--- config.mk ---
export PLATFORM = ihp-sg13g2
export DESIGN_NAME = mem_access_stage
export DESIGN_NICKNAME = d
export VERILOG_FILES = /design/src/rtl/mem_access_stage.sv
export SDC_FILE = /design/constraint.sdc
export NUM_CORES = 1
export LEC_CHECK = 0
export ABC_CLOCK_PERIOD_IN_PS = 2400
export BUFFER_PORTS_ARGS = -buffer_cell sg13g2_buf_2
export CORE_MARGIN = 18
export CORE_UTILIZATION = 45
export CTS_CLUSTER_DIAMETER = 60
export CTS_CLUSTER_SIZE = 4
export DETAILED_ROUTE_END_ITERATION = 8
export PLACE_DENSITY = 0.7
export SYNTH_ARGS = -nofsm -noshare
export SYNTH_HDL_FRONTEND = slang
export SYNTH_SLANG_ARGS = --single-unit
--- constraint.sdc ---
create_clock -name Clk -period 2.4 [get_ports Clk]
set_input_delay 0 -clock Clk [delete_from_list [all_inputs] [get_ports Clk]]
set_output_delay 0 -clock Clk [all_outputs]
set_load 0.01 [all_outputs]
--- src/rtl/mem_access_stage.sv ---
// -----------------------------------------------------------------------------
// mem_access_stage
//
// Memory stage of a five-stage pipeline, directly downstream of Execute.
// Registers the Execute results with their memory/writeback control bits,
// performs data-memory loads and stores over a req/ack handshake, and holds
// the upstream pipeline (Stall) while an access is outstanding. Produces
// registered writeback outputs: load data sign- or zero-extended, or the ALU
// result passed straight through.
//
// Parameters
//   TIMEOUT  cycles spent in ACCESS without Mem_Ack before the access aborts
//   CNT_W    width of the timeout counter (2**CNT_W > TIMEOUT)
//
// Ports
//   Clk, Reset            clock (rising edge), synchronous active-high reset
//   Valid_in              Execute presents a valid instruction
//   ALUResult_in          effective address or ALU result
//   StoreData_in          rt data for stores
//   RegDest_in            destination register from the RegDst mux
//   MemRead_in/MemWrite_in/RegWrite_in/MemToReg_in   control bits
//   MemSize_in            00 word, 01 half, 10 byte, 11 word
//   LoadUnsigned_in       1 = zero-extend loads (lbu/lhu)
//   Mem_Req/We/Addr/WData/ByteEn   registered data-memory request
//   Mem_Ack, Mem_RData    access complete, read word valid in the same cycle
//   Stall                 high while an access is outstanding
//   WB_Valid/Data/RegDest/RegWrite registered writeback outputs
//   Misaligned            one-cycle pulse on an alignment fault
//   Timeout_Err           sticky, cleared only by Reset
// -----------------------------------------------------------------------------
module mem_access_stage #(
  parameter int TIMEOUT = 16,
  parameter int CNT_W   = 5
) (
  input  logic        Clk,
  input  logic        Reset,
  input  logic        Valid_in,
  input  logic [31:0] ALUResult_in,
  input  logic [31:0] StoreData_in,
  input  logic [4:0]  RegDest_in,
  input  logic        MemRead_in,
  input  logic        MemWrite_in,
  input  logic        RegWrite_in,
  input  logic        MemToReg_in,
  input  logic [1:0]  MemSize_in,
  input  logic        LoadUnsigned_in,
  output logic        Mem_Req,
  output logic        Mem_We,
  output logic [31:0] Mem_Addr,
  output logic [31:0] Mem_WData,
  output logic [3:0]  Mem_ByteEn,
  input  logic        Mem_Ack,
  input  logic [31:0] Mem_RData,
  output logic        Stall,
  output logic        WB_Valid,
  output logic [31:0] WB_Data,
  output logic [4:0]  WB_RegDest,
  output logic        WB_RegWrite,
  output logic        Misaligned,
  output logic        Timeout_Err
);

  localparam logic [0:0] S_IDLE   = 1'b0;
  localparam logic [0:0] S_ACCESS = 1'b1;

  localparam logic [1:0] SZ_HALF = 2'b01;
  localparam logic [1:0] SZ_BYTE = 2'b10;

  localparam logic [CNT_W-1:0] CNT_LAST = CNT_W'(TIMEOUT - 1);

  // ---------------------------------------------------------------------------
  // State and captured instruction
  // ---------------------------------------------------------------------------
  logic [0:0]       r_state;
  logic [CNT_W-1:0] r_cnt;
  logic [31:0]      r_alu;        // captured ALU result; [1:0] selects the lane
  logic [4:0]       r_regdest;
  logic             r_regwrite;
  logic             r_memtoreg;
  logic [1:0]       r_size;
  logic             r_unsigned;

  // ---------------------------------------------------------------------------
  // Request decode from the Execute inputs (used only at IDLE edges)
  // ---------------------------------------------------------------------------
  logic        w_is_mem;
  logic        w_misaligned;
  logic [3:0]  w_byte_en;
  logic [31:0] w_wdata;

  assign w_is_mem = MemRead_in | MemWrite_in;

  // NOTE: every signal assigned in an always_comb gets a default at the top,
  // so no path leaves it unassigned and no latch is inferred.
  always_comb begin
    w_byte_en    = 4'b1111;
    w_wdata      = StoreData_in;
    w_misaligned = (ALUResult_in[1:0] != 2'b00);
    case (MemSize_in)
      SZ_BYTE: begin
        w_byte_en    = 4'b0001 << ALUResult_in[1:0];
        w_wdata      = {4{StoreData_in[7:0]}};
        w_misaligned = 1'b0;
      end
      SZ_HALF: begin
        w_byte_en    = ALUResult_in[1] ? 4'b1100 : 4'b0011;
        w_wdata      = {2{StoreData_in[15:0]}};
        w_misaligned = ALUResult_in[0];
      end
      default: ;  // 00 and 11 are word accesses
    endcase
  end

  // ---------------------------------------------------------------------------
  // Load extraction from the returned word, using the captured address/size
  // ---------------------------------------------------------------------------
  logic [7:0]  w_rd_byte;
  logic [15:0] w_rd_half;
  logic [31:0] w_load_val;

  always_comb begin
    w_rd_byte  = Mem_RData[7:0];
    w_rd_half  = r_alu[1] ? Mem_RData[31:16] : Mem_RData[15:0];
    w_load_val = Mem_RData;
    case (r_alu[1:0])
      2'd1:    w_rd_byte = Mem_RData[15:8];
      2'd2:    w_rd_byte = Mem_RData[23:16];
      2'd3:    w_rd_byte = Mem_RData[31:24];
      default: w_rd_byte = Mem_RData[7:0];
    endcase
    case (r_size)
      SZ_BYTE: w_load_val = {{24{w_rd_byte[7] & ~r_unsigned}}, w_rd_byte};
      SZ_HALF: w_load_val = {{16{w_rd_half[15] & ~r_unsigned}}, w_rd_half};
      default: w_load_val = Mem_RData;
    endcase
  end

  // Stall follows the state register only, so it never depends on inputs.
  assign Stall = (r_state == S_ACCESS);

  // ---------------------------------------------------------------------------
  // Sequential control
  // ---------------------------------------------------------------------------
  // NOTE: all state is updated with non-blocking assignments so every register
  // sees the pre-edge values of the others, independent of statement order.
  always_ff @(posedge Clk) begin
    if (Reset) begin
      r_state     <= S_IDLE;
      r_cnt       <= '0;
      r_alu       <= '0;
      r_regdest   <= '0;
      r_regwrite  <= 1'b0;
      r_memtoreg  <= 1'b0;
      r_size      <= '0;
      r_unsigned  <= 1'b0;
      Mem_Req     <= 1'b0;
      Mem_We      <= 1'b0;
      Mem_Addr    <= '0;
      Mem_WData   <= '0;
      Mem_ByteEn  <= '0;
      WB_Valid    <= 1'b0;
      WB_Data     <= '0;
      WB_RegDest  <= '0;
      WB_RegWrite <= 1'b0;
      Misaligned  <= 1'b0;
      Timeout_Err <= 1'b0;
    end else begin
      Misaligned <= 1'b0;  // pulse: only the fault branch raises it

      case (r_state)
        S_IDLE: begin
          if (!Valid_in) begin
            WB_Valid <= 1'b0;
          end else if (!w_is_mem) begin
            // Non-memory instruction: one-cycle pass-through.
            WB_Valid    <= 1'b1;
            WB_Data     <= ALUResult_in;
            WB_RegDest  <= RegDest_in;
            WB_RegWrite <= RegWrite_in;
          end else if (w_misaligned) begin
            // Fault: no request, retire the instruction without a write.
            Misaligned  <= 1'b1;
            WB_Valid    <= 1'b1;
            WB_Data     <= ALUResult_in;
            WB_RegDest  <= RegDest_in;
            WB_RegWrite <= 1'b0;
          end else begin
            r_alu      <= ALUResult_in;
            r_regdest  <= RegDest_in;
            r_regwrite <= RegWrite_in;
            r_memtoreg <= MemToReg_in;
            r_size     <= MemSize_in;
            r_unsigned <= LoadUnsigned_in;
            Mem_Req    <= 1'b1;
            Mem_We     <= MemWrite_in;  // read+write together acts as a write
            Mem_Addr   <= {ALUResult_in[31:2], 2'b00};
            Mem_WData  <= w_wdata;
            Mem_ByteEn <= w_byte_en;
            r_cnt      <= '0;
            WB_Valid   <= 1'b0;
            r_state    <= S_ACCESS;
          end
        end

        S_ACCESS: begin
          if (Mem_Ack) begin
            Mem_Req     <= 1'b0;
            WB_Valid    <= 1'b1;
            WB_Data     <= r_memtoreg ? w_load_val : r_alu;
            WB_RegDest  <= r_regdest;
            WB_RegWrite <= r_regwrite;
            r_state     <= S_IDLE;
          end else if (r_cnt == CNT_LAST) begin
            // Abort: memory never answered, squash the instruction.
            Timeout_Err <= 1'b1;
            Mem_Req     <= 1'b0;
            WB_Valid    <= 1'b1;
            WB_Data     <= r_alu;
            WB_RegDest  <= r_regdest;
            WB_RegWrite <= 1'b0;
            r_state     <= S_IDLE;
          end else begin
            r_cnt <= r_cnt + CNT_W'(1);
          end
        end

        default: r_state <= S_IDLE;
      endcase
    end
  end

endmodule

Word-level counts from Yosys, hierarchy flattened
Cells that the tools add are included.
W data, S select, Z words.
Word-level totals
  bits in registers: 157
  output and inout bits: 112
  input bits: 112
  word-level logic and storage cells: 101
Cells by class
  shift-type cells: 1
  bitwise gates (word level): 9
  muxes and demuxes: 49
  add/subtract/negate cells: 1
  eq/ne operators: 15
  reductions and logical operators: 7
Operator list (count)
  $mux W32: 6
  $pmux W32 S2: 3
  $mux W5: 10
  $pmux W8 S3: 1
  $pmux W5 S2: 2
  $mux W1: 19
  $mux W16: 1
  $ne A2 B2 Y1 const B: 5
  $pmux W1 S2: 5
  $eq A2 B2 Y1 const B: 4
  $pmux W4 S2: 1
  $reduce_and A4 Y1: 2
  $eq A2 B1 Y1 const B: 3
  $not A1 Y1: 6
  $reduce_and A3 Y1: 2
  $add A5 B1 Y5 const B: 1
  $eq A5 B4 Y1 const B: 1
  $reduce_and A5 Y1: 1
  $mux W4: 1
  $reduce_or A4 Y1: 1
  $shl A1 B2 Y4 const A: 1
  $ne A3 B2 Y1 const B: 1
  $ne A3 B3 Y1 const B: 1
  $and A1 B1 Y1: 2
  2 further kinds: 2

Depth between registers and ports, before layout
Gate-level depths: netlist (run 1).
  depth in word-level cells: 7
  mapped depth: 10
  gate-level depth less buffers: 5

Worst setup path after synthesis (run 1)
OpenSTA, ideal clock, no wires.
  path type: flip-flop to flip-flop
  from: register r_cnt[1]
  to: register WB_Data[22]
  cell stages (with the launch flop): 10
  buffers on the path: 4
  data arrival time: 1099 ps
  data required time: 2262 ps
  clock period less this slack: 1237 ps
  library setup time: 138 ps
  setup slack: 1163 ps
  cell sequence: dfrbpq_1 nand3_1 o21ai_1 buf_4 and2_2 buf_8 nand2_2 buf_8 buf_16 a221oi_1
Between the ends
  cells in the longest elaborated chain, start to end: 3
RTL lines
  start, declared: RTL line 75  | logic [CNT_W-1:0] r_cnt;
  start signal, assigned: RTL line 223  | r_cnt <= r_cnt + CNT_W'(1);
  $eq A5 B4 Y1: RTL line 213  | end else if (r_cnt == CNT_LAST) begin
  $ne A3 B2 Y1 (no line)
  $reduce_and A3 Y1 (no line)
  end signal, assigned: RTL line 184  | WB_Data <= ALUResult_in;
  end signal, assigned: RTL line 209  | WB_Data <= r_memtoreg ? w_load_val : r_alu;
  end signal, assigned: RTL line 218  | WB_Data <= r_alu;
  end, declared: RTL line 56  | output logic [31:0] WB_Data,
Every way passes these cells.
A chain may end at the register's enable or synchronous reset.

Worst setup path in the final report (run 1)
  from: register r_cnt[1]
  to: register WB_Data[20]
Same word-level chain as after synthesis.

==> results of run 1 <==
==> state kept, by name, indices dropped and copies added (netlist names) <==
register and cells:
r_memtoreg 1, Misaligned 1, Timeout_Err 1, Mem_WData 32
r_regdest 5, Stall 1, r_alu 31, WB_RegDest 5
Mem_Addr 1, WB_RegWrite 1, r_size 2, Mem_We 1
Mem_ByteEn 4, WB_Data 32, WB_Valid 1, r_regwrite 1
r_unsigned 1, r_cnt 5, Mem_Req 1
==> layout make-up <==
class                           count  area [sq um]  share of cell area [%]
Clock inverter                      1          5.44                  0.0279
Tie cell                          129           936                    4.80
Multi-Input combinational cell    647          6250                    32.0
Clock buffer                       49          1500                    7.71
Sequential cell                   127          6220                    31.9
Timing Repair Buffer              421          4370                    22.4
Inverter                           44           240                    1.23
==> per-stage QoR <==
step	area, sq um	util [%]	hold WS (ps)	total power, W
6_report	19500	64.1	20.2	0.00665
3_5_place_dp	16400	53.8	182	0.00378
5_1_grt	19500	64.1	12.3	0.00686
2_1_floorplan	14800	-	106	0.00353
4_1_cts	19500	64.1	1.05	0.00667
3_3_place_gp	16400	53.8	178	0.00377
==> power by group through the flow <==
stage | clock (W) | sequential (W) | combinational, W
final | 0.00278 | 0.00310 | 0.000777
after CTS | 0.00280 | 0.00310 | 0.000764
after global routing | 0.00290 | 0.00311 | 0.000850
after global placement | 0 | 0.00312 | 0.000654
after detailed placement | 0 | 0.00312 | 0.000659
after floorplan | 0 | 0.00312 | 0.000407
==> cells by family after synthesis <==
family	after synthesis	share of synthesized area (%)
AO/OA/AOI/OAI	250	18.6
multiplexers	38	4.96
buffers and inverters	165	10.3
AND/OR/NAND/NOR	359	21.3
other	2	0.104
flip-flops	127	44.7
==> worst max-delay path: stages (launching register included) <==
cell and delay [ps]:
dfrbpq_1 210, nand3_1 190, o21ai_1 380, nand2_2 260, buf_1 180, buf_1 150
nor3_1 180, a221oi_1 140
==> cells in the mapped netlist, drive strengths merged (15+ instances only) <==
cell,count
nand2,151
dfrbpq,127
buf,121
a21oi,92
o21ai,82
nor3,63
nor2,54
inv,44
mux2,38
nor2b,35
a221oi,34
a21o,27
nand2b,25
a22oi,15
==> per-layer routing <==
layer / wire length, microns / up-vias / track usage [%]
Metal1: - / 4107 / -
Metal2: 18900 / 3721 / 27.4
Metal3: 17000 / 322 / 18.0
Metal4: 2390 / 0 / 0.929
Metal5: 0 / - / 0
==> worst min-delay path by stage <==
stage,startpoint,endpoint,slack [ps],depth (start not counted)
detailed placement,ALUResult_in[31],Mem_Addr[31],180,3
finish,Mem_RData[3],WB_Data[3],20,4
CTS,MemSize_in[0],Mem_ByteEn[3],1,5
global route,MemSize_in[0],Mem_ByteEn[3],10,5
global placement,RegDest_in[2],r_regdest[2],180,3
floorplan,ALUResult_in[31],Mem_Addr[31],110,2
==> results_dict.tcl, run 1 <==
set metrics [dict create \
    finalHoldViolations 0 \
    stdcell_count 1418 \
    drv_fanout 1 \
    synth.top_cell.area_share_pct 44.7 \
    globalRouteOverflowTotal 0 \
    placed_cells 1268 \
    required_ps 2630 \
    finalClockSkew_ps 6.51 \
    drcViolationCount 0 \
    period_minus_slack_ps 1840 \
    p_sw_w 0.00127 \
    post_cts_resized 0 \
    arrival_ps 2070 \
    tns_ps 0 \
    first_pass_iters 5 \
    cts_setup_buffers 0 \
    fillerInstances 1516 \
    numCtsBuffers 49 \
    fp.dieH_microns 212 \
    r2r-end "WB_Data[20]" \
    crit_fanout 8 \
    violations "max-fanout violations" \
    dp_hpwl_microns 29300 \
    ys_seq_elements 127 \
    yosys.area.top_type "dfrbpq_1" \
    avgSynthCellArea_sq_um 14.8 \
    io_pins 224 \
    coreArea_sq_um 30500 \
    antenna_left 0 \
    relSlewSlack_pct 84.8 \
    vias 8150 \
    taps 0 \
    wl_per_cell_microns 27.0 \
    critical_path.endpoint "WB_Data[20]" \
    synth_area_sq_um 13900 \
    ir_worst_vdd_mv 7.94 \
    pwr_density_cell_nw_per_um2 341 \
    layout_commonest_cell "buf_2" \
    numPortBuffers 221 \
    p_int_w 0.00538 \
    clk_pin_slew_ps 20 \
    cts_buffer_depth 3 \
    grt_max_degree 17 \
    reg2regPathDepth 7 \
    drv_cap 0 \
    cts_hold_buf 100 \
    hp-class "in2reg" \
    htree_levels 5 \
    tightest_slew_ps 382 \
    final-setup-viol-count 0 \
    rrSetupSlack_ps 560 \
    fmax_ghz 0.543 \
    comb_power_share_pct 11.7 \
    status "complete, but fails checks" \
    cts_sinks 127 \
    cts_root_buf "buf_8" \
    finalWirelength_microns 38300 \
    syn_inst 941 \
    end_kind "flip-flop" \
    drive_gt1_share_pct 19.6 \
    cts_tree "done" \
    leakagePower_nw 835 \
    final_cell_mix "buf_2 (222), nand2_1 (149), dfrbpq_1 (127), tiehi (127), dlygate4sd3_1 (100)" \
    setup_ws_ps 558 \
    rsz0062_at_grt "no" \
    track_usage_pct 11.3 \
    worstSetupStartpointType "flip-flop" \
    row_count 46 \
    nNetsFinal 1531 \
    area_delta_synth_final_pct 40.3 \
    die_x_microns 212 \
    p_clk_share_pct 41.7 \
    pre_cts_ws_ps 691 \
    p_sw_share_pct 19.1 \
    grt_pass1_wl_microns 58100 \
    yosys_warnings 1 \
    worstSetupPathType "reg2reg" \
    r2r_start "r_cnt[1]" \
    viasPerCell 5.75 \
    drv_slew 0 \
    antenna_cells 0 \
    drt_iter0_drc 472 \
    sequentialPowerShare_pct 46.6 \
    initial_core_util_pct 45.7 \
    ys_types 34 \
    fin_crit_sh_pct 76.7 \
    globalplace.congestion 0.605 \
    ys.flop_type "dfrbpq_1" \
    grt_pass1_vias 8338 \
    fp.dieArea_sq_um 44900 \
    ys_seq_area_share_pct 44.7 \
    clk_latency_ps 370 \
    synth_area_leaders "dfrbpq_1 (45%), nand2_1 (7.8%), a21oi_1 (5.9%)" \
    setup.worst_path.start "r_cnt[1]" \
    antenna_found_initial 0 \
]
No activity file was read; power rests on OpenSTA's default activity.
==> run 2: changes to the inputs <==
- ABC_CLOCK_PERIOD_IN_PS: 2400 -> 1700
- clock period: 2.4 -> 1.7 ns (I/O delays scaled with it)
==> run 2 against run 1 <==
Against the previous run:
- the run still ends with max-fanout violations unresolved
- clock power is 42% higher
- routed wire length is 0.30% higher
- non-clock buffer count is 14 higher
- highest routed layer is now Metal5
==> results_dict.tcl, run 2 (synthesis gave the netlist of run 1 again) <==
set metrics [dict create \
    dp_hpwl_microns 29600 \
    final-setup-viol-count 0 \
    nNetsFinal 1545 \
    fillerInstances 1534 \
    cts_tree "done" \
    rsz0062_at_grt "no" \
    viasPerCell 5.70 \
    slowest_delay_ps 380 \
    hp-class "in2reg" \
    grt_util_metal4_pct 0.613 \
    grt_pass1_wl_microns 57700 \
    place_area_sq_um 16500 \
    cpMostUsedCell "buf_1" \
    row_count 46 \
    coreArea_sq_um 30500 \
    ir_worst_vdd_mv 9.57 \
    grt_pass1_vias 8334 \
    drcViolationCount 0 \
    finalWirelength_microns 38400 \
    violations "max-fanout violations" \
    path_cells "inv_1 -> nand3_1 -> a21o_2 -> buf_1 -> buf_1 -> a21oi_1 -> nor2_1 -> dlygate4sd3_1" \
    fmax_ghz 0.624 \
    track_usage_pct 11.2 \
    fin_crit_sh_pct 94.3 \
    fp.dieArea_sq_um 44900 \
    status "complete, but fails checks" \
    area_delta_synth_final_pct 41.6 \
    clk_pin_slew_ps 20 \
    layout_commonest_cell "buf_2" \
    numCtsBuffers 49 \
    tightest_slew_ps 418 \
    htree_levels 5 \
    antenna_found_initial 0 \
    drv_cap 0 \
    first_pass_iters 5 \
    globalRouteOverflowTotal 0 \
    final_cell_mix "buf_2 (227), nand2_1 (149), dfrbpq_1 (127), tiehi (127), buf_1 (103)" \
    initial_core_util_pct 45.7 \
    drive_gt1_share_pct 20.1 \
    p_total_w 0.00944 \
    relSlewSlack_pct 83.3 \
    period_minus_slack_ps 1600 \
    end_kind "flip-flop" \
    post-route-cell-area_sq_um 19700 \
    antenna_left 0 \
    arrival_ps 1850 \
    cts_sinks 127 \
    vias 8162 \
    use_metal3_pct 17.6 \
    io_pins 224 \
    drv_slew 0 \
    top_usage_layer "Metal2" \
    required_ps 1950 \
    wl_per_cell_microns 26.8 \
    holdWs_ps 23.9 \
    cts_buffer_depth 3 \
    crit_fanout 8 \
    finalHoldViolations 0 \
    finalClockSkew_ps 10.8 \
    fp.dieH_microns 212 \
    drv_fanout 1 \
    worstSetupPathType "reg2reg" \
    cpMaxStageDelayCell "dlygate4sd3_1" \
    worstSetupStartpointType "flip-flop" \
    leakagePower_nw 820 \
    cts_root_buf "buf_8" \
    top_regs "Mem_WData: 32 flops, WB_Data: 32 flops, r_alu: 31 flops" \
    die_x_microns 212 \
    antenna_cells 0 \
    clk_latency_ps 370 \
    grt_max_degree 17 \
    taps 0 \
    tns_ps 0 \
    grt_use_metal2_pct 27.7 \
    pwr_density_cell_nw_per_um2 479 \
    numPortBuffers 221 \
    globalplace.congestion 0.600 \
    drt_iter0_drc 481 \
]
-- run 2: cell types whose count changed in the layout (fill, tap and decap cells not counted) --
cell	previous run	this run
a21o_2	0	1
buf_2	222	227
buf_4	0	1
a21o_1	27	26
buf_8	33	36
buf_1	99	103
dlygate4sd3_1	100	101
-- run 2: per-layer routing --
| layer | share of wire, % | vias to the layer above | wire length (microns) |
|---|---|---|---|
| Metal4 | 5.4 | 6 | 2080 |
| Metal2 | 50 | 3730 | 19200 |
| Metal1 | - | 4121 | - |
| Metal5 | 0.12 | - | 47 |
| Metal3 | 44 | 305 | 17000 |
-- run 2: metrics by stage --
stage,setup slack [ps],instances,util [%]
2_1_floorplan,463,1068,-
3_3_place_gp,259,1280,54.3
3_5_place_dp,156,1280,54.3
4_1_cts,99.7,1431,64.6
5_1_grt,11.2,1432,64.7
6_report,97.7,1432,64.7
-- run 2: worst paths after layout --
kind / startpoint / to / slack, ps / cells past startpoint
worst min-delay path: StoreData_in[27] / Mem_WData[27] / 20 / 6
worst min register to register: r_cnt[4] / r_cnt[4] / 270 / 2
worst max register to register: Stall / Mem_ByteEn[0] / 100 / 8
worst max-delay path: Stall / Mem_ByteEn[0] / 100 / 8
-- run 2: worst max-delay path: cells and delay by family, from the launching register on --
kind            cells  cell delay, ps
buf+inv             4             770
compound gates      2             300
simple gates        2             210
flops               1             200
-- run 2: final cells by class --
type / instances / area (sq um) / share of cell area, %
Clock inverter: 1 / 5.44 / 0.0276
Sequential cell: 127 / 6220 / 31.6
Inverter: 44 / 240 / 1.22
Multi-Input combinational cell: 647 / 6250 / 31.7
Tie cell: 129 / 936 / 4.75
Clock buffer: 49 / 1500 / 7.64
Timing Repair Buffer: 435 / 4540 / 23.1
-- run 2: timing repair --
| action | CTS | global route |
|---|---|---|
| gates resized for setup | 0 | 1 |
| hold endpoints to repair | 118 | 0 |
| setup buffers | 0 | 1 |
| setup endpoints to repair | 0 | 1 |
| hold buffers | 101 | 0 |
-- run 2: power breakdown --
part	internal [W]	switching, W	total (W)
Combinational	0.000536	0.000583	0.00112
Sequential	0.00429	0.0000845	0.00438
Clock	0.00279	0.00115	0.00394
Total	0.00762	0.00182	0.00944
